$ cat src/rtl/blink_sequencer.sv
// LED pattern sequencer: accepts one command at a time and steps a pattern
// (toggle, walking-one, binary count) every `period` clocks for `repeat` steps.
module blink_sequencer #(
    parameter int OUTPUT_WIDTH = 4,
    parameter int PERIOD_WIDTH = 24
) (
    input  logic                    clk,
    input  logic                    rst,
    input  logic                    cmd_valid,
    output logic                    cmd_ready,
    input  logic [1:0]              cmd_mode,
    input  logic [PERIOD_WIDTH-1:0] cmd_period,
    input  logic [7:0]              cmd_repeat,
    input  logic                    abort,
    output logic [OUTPUT_WIDTH-1:0] out,
    output logic                    busy,
    output logic                    done
);

    typedef enum logic [1:0] {
        IDLE = 2'd0,
        RUN  = 2'd1,
        DONE = 2'd2
    } state_t;

    localparam logic [1:0] MODE_OFF    = 2'd0;
    localparam logic [1:0] MODE_TOGGLE = 2'd1;
    localparam logic [1:0] MODE_WALK   = 2'd2;
    localparam logic [1:0] MODE_COUNT  = 2'd3;

    state_t                  state;
    logic [1:0]              mode_q;
    logic [PERIOD_WIDTH-1:0] period_q;
    logic [7:0]              repeat_q;
    logic [PERIOD_WIDTH-1:0] prescaler;
    logic [7:0]              step_cnt;

    logic [PERIOD_WIDTH-1:0] period_last;
    logic [OUTPUT_WIDTH-1:0] init_out;
    logic [OUTPUT_WIDTH-1:0] next_out;
    logic                    step_now;
    logic                    last_step;

    assign cmd_ready = (state == IDLE) && !abort;
    // busy/done are masked by rst so they read 0 for the whole reset cycle.
    assign busy      = (state != IDLE) && !rst;
    assign done      = (state == DONE) && !rst;

    // A latched period of 0 behaves exactly like a period of 1.
    assign period_last = (period_q == '0) ? '0 : period_q - PERIOD_WIDTH'(1);
    assign step_now    = (prescaler == period_last);
    assign last_step   = (repeat_q != 8'd0) && ((step_cnt + 8'd1) == repeat_q);

    always_comb begin
        init_out = '0;
        case (cmd_mode)
            MODE_TOGGLE: init_out = '1;
            MODE_WALK:   init_out = OUTPUT_WIDTH'(1);
            default:     init_out = '0;
        endcase
    end

    always_comb begin
        next_out = out;
        case (mode_q)
            MODE_TOGGLE: next_out = ~out;
            MODE_WALK:   next_out = {out[OUTPUT_WIDTH-2:0], out[OUTPUT_WIDTH-1]};
            MODE_COUNT:  next_out = out + OUTPUT_WIDTH'(1);
            default:     next_out = out;
        endcase
    end

    always_ff @(posedge clk) begin
        if (rst) begin
            state     <= IDLE;
            out       <= '0;
            prescaler <= '0;
            step_cnt  <= '0;
            mode_q    <= '0;
            period_q  <= '0;
            repeat_q  <= '0;
        end else if (abort) begin
            state     <= IDLE;
            out       <= '0;
            prescaler <= '0;
        end else begin
            case (state)
                IDLE: begin
                    if (cmd_valid) begin
                        mode_q    <= cmd_mode;
                        period_q  <= cmd_period;
                        repeat_q  <= cmd_repeat;
                        prescaler <= '0;
                        step_cnt  <= '0;
                        out       <= init_out;
                        state     <= (cmd_mode == MODE_OFF) ? DONE : RUN;
                    end
                end
                RUN: begin
                    if (step_now) begin
                        prescaler <= '0;
                        step_cnt  <= step_cnt + 8'd1;
                        out       <= next_out;
                        if (last_step) begin
                            state <= DONE;
                        end
                    end else begin
                        prescaler <= prescaler + PERIOD_WIDTH'(1);
                    end
                end
                DONE: begin
                    state <= IDLE;
                end
                default: begin
                    state <= IDLE;
                end
            endcase
        end
    end

endmodule
$ cat config.mk
export PLATFORM = ihp-sg13g2
export DESIGN_NAME = blink_sequencer
export DESIGN_NICKNAME = d
export VERILOG_FILES = /design/src/rtl/blink_sequencer.sv
export SDC_FILE = /design/constraint.sdc
export NUM_CORES = 1
export LEC_CHECK = 0
export BUFFER_PORTS_ARGS = -buffer_cell sg13g2_buf_4
export CAP_MARGIN = 20
export CORE_MARGIN = 24
export CORE_UTILIZATION = 45
export CTS_CLUSTER_DIAMETER = 150
export DETAILED_ROUTE_END_ITERATION = 6
export SLEW_MARGIN = 40
export SYNTH_ARGS = -nofsm -noshare
export SYNTH_HDL_FRONTEND = slang
export SYNTH_SLANG_ARGS = --single-unit
$ cat constraint.sdc
create_clock -name clk -period 3.6 [get_ports clk]
set_input_delay 0.18 -clock clk [delete_from_list [all_inputs] [get_ports clk]]
set_output_delay 0.18 -clock clk [all_outputs]
set_load 0.05 [all_outputs]
==> results of run 1 <==
power breakdown:
| part | internal (uW) | switching [uW] | total (uW) |
|---|---|---|---|
| combinational | 114 | 165 | 279 |
| clock | 671 | 285 | 956 |
| sequential | 1110 | 17.9 | 1130 |
| total | 1890 | 468 | 2360 |
layout by cell type (no fill, tap or decap):
cell	synthesis	final
nor2b_1	8	8
xor2_1	16	16
a21oi_2	2	2
and3_1	4	4
or2_1	13	13
buf_1	65	45
a221oi_1	7	7
buf_8	3	1
nor2_1	32	32
tiehi	1	72
buf_16	0	16
nor3_2	2	2
and2_1	16	16
a21oi_1	68	68
dfrbpq_1	72	72
a22oi_1	13	13
xnor2_1	28	28
nor4_1	15	15
nor3_1	38	38
nand2b_1	18	18
and4_1	6	6
nand3b_1	3	3
nand2_1	128	128
buf_4	3	44
nor4_2	6	6
nand4_1	33	33
mux2_1	19	19
nand3_1	24	24
inv_1	27	35
a21o_1	4	4
or4_1	11	11
o21ai_1	24	24
or3_1	5	5
synthesized netlist by cell type, drive strengths merged, types with 18 or more instances:
cell type and instances:
buf 74, xnor2 28, a21oi 70, nand4 33
nor4 21, dfrbpq 72, nor2 32, mux2 19
o21ai 24, nand2b 18, nand3 24, nand2 128
nor3 40, inv 27
state kept, by name, indices dropped and copies added (netlist names):
| register | count |
|---|---|
| mode_q | 2 |
| out | 4 |
| period_q | 24 |
| prescaler | 24 |
| repeat_q | 8 |
| state | 2 |
| step_cnt | 8 |
final cells by class:
type,instances,area share (%)
multi-input cells,543,47.8
flip-flops and latches,72,30.9
repair buffers,89,8.46
clock buffers,17,6.57
tie cells,72,4.58
inverters,27,1.29
clock inverters,8,0.382
logic make-up after synthesis:
logic type / Yosys count
xor+xnor: 44
buf+inv: 101
other cells: 1
mux: 19
compound gates: 118
simple gates: 362
flops: 72
worst min-delay path by stage:
| stage | to | slack (ps) | cells past startpoint | from |
|---|---|---|---|---|
| after global routing | period_q[16] | 40 | 3 | cmd_period[16] |
| after detailed placement | period_q[9] | 300 | 2 | period_q[9] |
| after global placement | period_q[9] | 290 | 2 | period_q[9] |
| final | period_q[19] | 50 | 3 | cmd_period[19] |
| after floorplan | mode_q[0] | 290 | 2 | cmd_mode[0] |
| after CTS | period_q[16] | 30 | 3 | cmd_period[16] |
stage by stage:
step,instances,instance area [sq um],hold slack [ps],utilization (%)
after global placement,803,10600,292,50.3
after detailed placement,803,10600,295,50.3
final,828,11400,53.5,54.1
after CTS,828,11400,32.6,54.1
after floorplan,788,10300,286,-
after global routing,828,11400,37.7,54.1
tightest hold or removal path, stage by stage:
cell     delay (ps)
buf_4            50
nand2_1          30
a21oi_1          50
routing by layer:
layer	wire, um	GRT usage [%]	vias up
Metal4	933	0.230	5
Metal2	10800	18.9	2292
Metal5	57	0	-
Metal1	-	-	2671
Metal3	7970	10.2	157
==> flow_summary.toml, run 1 <==
[routing]
drt-initial-drc-count = 299
drc = 0
wirelength_um = 19700
ant_nets = 0
drtPass1Iterations = 4
drt-wirelength-per-cell_um = 23.8
vias = 5125
viasPerCell = 6.19

[place]
dp_hpwl_um = 15500
gp_congestion = 0.499
port_buffers = 44
post-place-ws_ps = 750

[clock_tree]
postCtsSetupRepairBufs = 0
cts-resized-gates = 0
clock_sinks = 72
root_buffer = "buf_8"
cts_buffers = 17
clk_pin_slew_ps = 30
cts_hold_buf = 0
cts_tree = "done"
htreeDepth = 4
clk-insertion-delay-late_ps = 300
clk_path_buf_depth = 2

[die]
die_h_um = 195
dieWidth_um = 195
rows = 38
nWellTaps = 0
start_util_pct = 46.2
dieArea_sq_mm = 0.0381
pin_count = 45
core_area_sq_mm = 0.0211

[setup_path]
reg2reg_depth = 13
crit_fanout = 8
crit_required_ps = 3770
worstPathArrival_ps = 3050
rrSetupSlack_ps = 730
worst_r2r_endpoint = "prescaler[20]"
startpoint_type = "flop"
path_class = "flop to flop"
crit_path_end = "prescaler[20]"
crit_chain = "buf_1 -> or4_1 -> nor4_2 -> buf_1 -> nand4_1 -> a221oi_1 -> nand4_1 -> nor4_2 -> nand3_1 -> a21oi_2 -> buf_1 -> buf_1 -> nor3_1"
cp_slowest_cell = "nand3_1"
cp_num_cells = 13
r2r-start = "period_q[0]"
critPathMaxStageDelay_ps = 340
critical_path_buf_inv_count = 4
crit_family = "simple AND/OR/NAND/NOR gates"
critPathLaunch = "period_q[0]"
crit_path_frequent_cell = "buf_1"
cp-end-kind = "flop"

[synth]
synth_compound_area_share_pct = 11.9
synthesis.area_sq_mm = 0.00974
synth_area_leaders = "dfrbpq_1 36%, nand2_1 9.5%, a21oi_1 6.3%"
yosys.area.top_type_share_pct = 36.2
synthMuxAreaShare_pct = 3.54
syn_avg_cell_area_sq_um = 13.6
synth_comb_area_leader = "simple AND/OR/NAND/NOR gates"
post_synth_inst_count = 717
synth_cell_types = 33
ys_seq_area_share_pct = 36.2
ys_warn_count = 1
synthFlopType = "dfrbpq_1"
synth-seq-cells = 72
yosysTopAreaCell = "dfrbpq_1"
synthXorXnorAreaFrac_pct = 6.56
yosys.area_share.simple_pct = 33.9

[timing]
finalSetupViolCount = 0
clock_skew_ps = 8.73
finalHoldViolCount = 0
rsz0062_at_grt = "false"
fin_crit_sh_pct = 79.8
clock.fmax_mhz = 348
fin_ws_ps = 728
setup_tns_ps = 0
slew_viol_final = 0
period_needed_ps = 2870
worst_slew_pin_slew_ps = 420
drv_fanout = 1
relSlewSlack_pct = 83.3

[final_layout]
multi_input_area_sq_mm = 0.00545
diodes = 0
area_delta_synth_final_pct = 17.0
nNetsFinal = 860
regArea_sq_mm = 0.00353
n_fill_cell = 1206
drive_above_1_share_pct = 8.57

[run_status]
violations = "max-fanout violations"
status = "complete, but fails checks"

[power_and_ir_drop]
peakVddDrop_uv = 8830
power_density_mw_per_mm2 = 207
power_uw = 2360
p_leak_uw = 0.662

[grt]
antenna_found_initial = 0
grt_overflow = 0
grt_pass1_vias = 5015
grt_usage_pct = 7.07
grt_pass1_wl_um = 32100
grt_max_degree = 17

[flow_run]
cap_violations = 0

[worst_hold_path]
hp-class = "primary input to flop"
(Power assumes the default switching activity.)
==> run 2, diff against run 1 <==
--- a/config.mk
+++ b/config.mk
@@ -11,6 +11,7 @@
 export CORE_UTILIZATION = 45
 export CTS_CLUSTER_DIAMETER = 150
 export DETAILED_ROUTE_END_ITERATION = 6
+export PLACE_DENSITY = 0.66
 export SLEW_MARGIN = 40
 export SYNTH_ARGS = -nofsm -noshare
 export SYNTH_HDL_FRONTEND = slang
==> constraint.sdc (replaced) <==
create_clock -name clk -period 2.45 [get_ports clk]
set_input_delay 0.1225 -clock clk [delete_from_list [all_inputs] [get_ports clk]]
set_output_delay 0.1225 -clock clk [all_outputs]
set_load 0.05 [all_outputs]
==> run 2 against run 1 <==
Net effect: the flow still finishes with violations (max-fanout violations); non-clock buffer count up 45; worst setup slack worse by 560 ps; global-route usage rose by 0.29 points; critical path depth down 1; clock skew up 13 ps; routed wire length up 3.8%; sequential power up 46%; total power up 49%; largest cell class unchanged.
==> flow_summary.toml, run 2 (synthesis gave the netlist of run 1 again) <==
[timing]
clock.fmax_mhz = 438
slew_viol_final = 0
worst_slew_pin_slew_ps = 337
fin_crit_sh_pct = 93.2
setup_tns_ps = 0
finalSetupViolCount = 0
rsz0062_at_grt = "false"
finalHoldViolCount = 0
drv_fanout = 1
clock_skew_ps = 21.5
relSlewSlack_pct = 86.6
period_needed_ps = 2280

[setup_path]
rrSetupSlack_ps = 170
reg2reg_depth = 12
r2r-start = "period_q[1]"
worst_r2r_endpoint = "step_cnt[6]"
crit_fanout = 8
critPathLaunch = "period_q[1]"
crit_required_ps = 2620
path_class = "flop to flop"
worstPathArrival_ps = 2460
cp-end-kind = "flop"
startpoint_type = "flop"

[final_layout]
drive_above_1_share_pct = 9.16
nNetsFinal = 905
final_area_sq_mm = 0.0120
largestRegisters = "period_q x24, prescaler x24"
area_delta_synth_final_pct = 22.9
fin_util_pct = 56.8
n_fill_cell = 1208
mostFrequentLayoutCells = "128 x nand2_1, 72 x dfrbpq_1, 72 x tiehi"
layout.cells.non_filler = 873
diodes = 0
final_common_cell = "nand2_1"

[clock_tree]
clk-insertion-delay-late_ps = 310
cts_tree = "done"
clk_pin_slew_ps = 30
clock_sinks = 72
cts_buffers = 17
root_buffer = "buf_8"
clk_path_buf_depth = 2
htreeDepth = 4

[grt]
grt_max_degree = 17
antenna_found_initial = 0
grt_usage_pct = 7.35
grt_pass1_vias = 5124
grt_pass1_wl_um = 33000
grt_overflow = 0

[die]
dieArea_sq_mm = 0.0381
nWellTaps = 0
die_h_um = 195
pin_count = 45
start_util_pct = 46.2
rows = 38
dieWidth_um = 195
core_area_sq_mm = 0.0211

[routing]
wirelength_um = 20500
drc = 0
drt-wirelength-per-cell_um = 23.5
drtPass1Iterations = 5
drt-initial-drc-count = 321
viasPerCell = 5.94
ant_nets = 0
vias = 5182

[place]
dp_hpwl_um = 16000
place_area_sq_mm = 0.0107
post-place-cells = 821
port_buffers = 44
gp_congestion = 0.508

[worst_hold_path]
worstHoldStart = "cmd_period[23]"
hold-path-cell-count = 3
min_to = "period_q[23]"
hp-class = "primary input to flop"

[power_and_ir_drop]
power_density_mw_per_mm2 = 294
peakVddDrop_uv = 3800
p_leak_uw = 0.628

[run_status]
violations = "max-fanout violations"
status = "complete, but fails checks"

[flow_run]
cap_violations = 0
## run 2: changes by cell type in the layout (fill, tap and decap cells not counted), sizes merged
cell / delta
buf: +22
dlygate4sd3: +23
## run 2: layout make-up
type | instances | area (sq um) | area share, %
multi-input cells | 543 | 5480 | 45.7
flip-flops and latches | 72 | 3530 | 29.4
repair buffers | 134 | 1510 | 12.6
clock buffers | 17 | 749 | 6.26
tie cells | 72 | 523 | 4.36
inverters | 27 | 147 | 1.23
clock inverters | 8 | 43.5 | 0.364
## run 2: power breakdown
group | switching [uW] | internal [uW]
combinational | 257 | 202
sequential | 24.4 | 1630
clock | 425 | 986
## run 2: per-stage QoR
step           worst slack (ps)  power, uW  hold slack (ps)
3_5_place_dp                150       2080              295
5_1_grt                    4.19       3660             18.5
6_report                    168       3520             17.1
3_3_place_gp                216       2080              294
2_1_floorplan               201       1960              228
4_1_cts                     103       3530             1.56
## run 2: per-layer routing
metal | up-vias | GRT usage (%) | wire length (um)
Metal1 | 2752 | - | -
Metal2 | 2270 | 20.2 | 11600
Metal3 | 160 | 10.3 | 7970
Metal4 | 0 | 0.0689 | 958
Metal5 | - | 0 | 0
## run 2: worst max-delay path, stage by stage (launching register included)
cell      delay [ps]
dfrbpq_1         230
or4_1            270
nor4_2           200
buf_2            180
a22oi_1           80
nand3b_1         130
or4_1            200
nor4_1           150
buf_1            150
buf_1            180
nand4_1          160
mux2_1           150
a21oi_1           90
## run 2: how the worst max path moves through the flow
stage / endpoint / depth (start not counted) / slack [ps]
finish: step_cnt[6] / 12 / 170
global route: step_cnt[2] / 12 / 4
CTS: step_cnt[6] / 10 / 100
detailed placement: step_cnt[6] / 10 / 150
global placement: step_cnt[5] / 11 / 220
floorplan: out[0] / 12 / 200
## run 2: timing repair
| item | in CTS | in global routing |
|---|---|---|
| setup buffers | 0 | 4 |
| gates resized for setup | 0 | 5 |
| hold buffers | 21 | 2 |
| hold endpoints to repair | 21 | 2 |
| endpoints found under the setup margin | 0 | 26 |
==> run 3, diff against run 2 <==
--- a/config.mk
+++ b/config.mk
@@ -7,7 +7,7 @@
 export LEC_CHECK = 0
 export BUFFER_PORTS_ARGS = -buffer_cell sg13g2_buf_4
 export CAP_MARGIN = 20
-export CORE_MARGIN = 24
+export CORE_MARGIN = 25
 export CORE_UTILIZATION = 45
 export CTS_CLUSTER_DIAMETER = 150
 export DETAILED_ROUTE_END_ITERATION = 6
==> run 3 against run 2 <==
Net effect: the run still ends with max-fanout violations unresolved; via count up 3.9%; global-route usage hardly changed; core utilization rose by 0.58 points; routed wire length rose by 1.8%; clock power barely moved; sequential cell count is the same; critical path depth unchanged; count of clock-buffer cells in the layout unchanged; critical path type unchanged.
==> flow_summary.toml, run 3 (synthesis gave the netlist of run 1 again) <==
[routing]
drt-initial-drc-count = 353
drc = 0
viasPerCell = 6.11
drt-wirelength-per-cell_um = 23.7
ant_nets = 0
wirelength_um = 20900
drtPass1Iterations = 4
vias = 5384

[setup_path]
path_class = "flop to flop"
startpoint_type = "flop"
cp-end-kind = "flop"
crit_fanout = 8
cp_slowest_cell = "nor4_2"
crit_chain = "or3_1 -> nor4_2 -> buf_2 -> a22oi_1 -> nand3b_1 -> or4_1 -> nor4_2 -> buf_2 -> buf_1 -> nand4_1 -> mux2_1 -> a21oi_1"
crit_required_ps = 2610
worstPathArrival_ps = 2450
critPathMaxStageDelay_ps = 230

[final_layout]
diodes = 0
final_common_cell = "nand2_1"
mostFrequentLayoutCells = "128 x nand2_1, 72 x tiehi, 70 x dfrbpq_1"
regArea_sq_mm = 0.00353
drive_above_1_share_pct = 9.53
nNetsFinal = 913
n_fill_cell = 1149
multi_input_area_sq_mm = 0.00546
final_area_sq_mm = 0.0121
largestRegisters = "period_q x24, prescaler x24"
area_delta_synth_final_pct = 23.8

[place]
port_buffers = 44
gp_congestion = 0.499
dp_hpwl_um = 16100
place_area_sq_mm = 0.0108

[power_and_ir_drop]
power_uw = 3550
p_sw_uw = 721
power.share.switching_pct = 20.3
comb_power_share_pct = 13.4
power_density_mw_per_mm2 = 294
power.share.clock_pct = 40.1
p_leak_uw = 0.633
p_int_uw = 2820
peakVddDrop_uv = 9980
seqPwrFrac_pct = 46.6

[timing]
hold_slack_ps = 14.0
worst_slew_pin_slew_ps = 339
drv_fanout = 1
finalSetupViolCount = 0
clock.fmax_mhz = 437
finalHoldViolCount = 0
clock_skew_ps = 4.88
slew_viol_final = 0
fin_crit_sh_pct = 93.4
period_needed_ps = 2290
relSlewSlack_pct = 86.5

[die]
die_h_um = 197
start_util_pct = 46.3
dieArea_sq_mm = 0.0389
rows = 38
dieWidth_um = 197
core_area_sq_mm = 0.0210
pin_count = 45
nWellTaps = 0

[clock_tree]
cts_buffers = 17
cts_tree = "done"
root_buffer = "buf_8"
clk_path_buf_depth = 2
clk-insertion-delay-late_ps = 290
clock_sinks = 72
clk_pin_slew_ps = 30
htreeDepth = 4

[grt]
grt_pass1_wl_um = 33600
grt_overflow = 0
grt_pass1_vias = 5302
antenna_found_initial = 0
grt_max_degree = 17
grt_usage_pct = 7.32

[worst_hold_path]
hp-class = "primary input to flop"

[flow_run]
cap_violations = 0

[run_status]
violations = "max-fanout violations"
status = "complete, but fails checks"
run 3: cell types whose count changed in the layout (fill, tap and decap cells not counted):
cell	change
nor4_2	-1
nor4_1	+1
dfrbpq_2	+2
nor3_1	+1
buf_4	+1
buf_1	+1
dfrbpq_1	-2
nor3_2	-1
dlygate4sd3_1	+3
buf_2	+3
run 3: critical path, delay by kind of cell (launching register included):
kind | cells | cell delay (ps)
multiplexers | 1 | 160
AO/OA/AOI/OAI | 2 | 150
AND/OR/NAND/NOR | 6 | 1180
buffers and inverters | 3 | 450
flip-flops | 1 | 220
run 3: final timing paths:
kind                                     from           to  slack (ps)  cells after the start
worst min-delay path            cmd_period[5]  period_q[5]          10                      3
worst min register to register    repeat_q[0]  repeat_q[0]         330                      2
worst max register to register    period_q[6]  step_cnt[6]         160                     12
worst max-delay path              period_q[6]  step_cnt[6]         160                     12
run 3: through the flow:
stage                     std cells  setup WS (ps)  utilization, %  setup TNS (ps)
after floorplan                 788            201               -               0
after global placement          822           80.8            51.1               0
after detailed placement        822           37.2            51.1               0
after CTS                       873           16.2            56.9               0
after global routing            881          -5.40            57.4           -12.6
final                           881            163            57.4               0
run 3: metal layers:
| metal | routed length (um) | global-route usage (%) | vias up | share of wire, % |
|---|---|---|---|---|
| Metal5 | 0 | 0 | - | 0 |
| Metal4 | 1240 | 0.216 | 0 | 6.0 |
| Metal3 | 8550 | 10.7 | 193 | 41 |
| Metal2 | 11100 | 19.4 | 2416 | 53 |
| Metal1 | - | - | 2775 | - |
run 3: repair_timing:
| action | 4_1_cts | 5_1_grt |
|---|---|---|
| endpoints found under the setup margin | 0 | 36 |
| gates resized for setup | 0 | 10 |
| hold buffers | 26 | 0 |
| hold endpoints to repair | 26 | 0 |
| setup buffers | 0 | 8 |
run 3: area by class of cell:
class | count | share of cell area [%]
Inverter | 27 | 1.22
Clock buffer | 17 | 6.21
Clock inverter | 8 | 0.361
Multi-Input combinational cell | 543 | 45.3
Tie cell | 72 | 4.33
Sequential cell | 72 | 29.3
Timing Repair Buffer | 142 | 13.3
run 3: power groups by stage:
stage                     Combinational [uW]  Clock, uW  Sequential (uW)
after global routing                     523       1500             1650
after detailed placement                 423          0             1660
after CTS                                452       1450             1650
after floorplan                          309          0             1650
final                                    475       1420             1650
after global placement                   417          0             1660
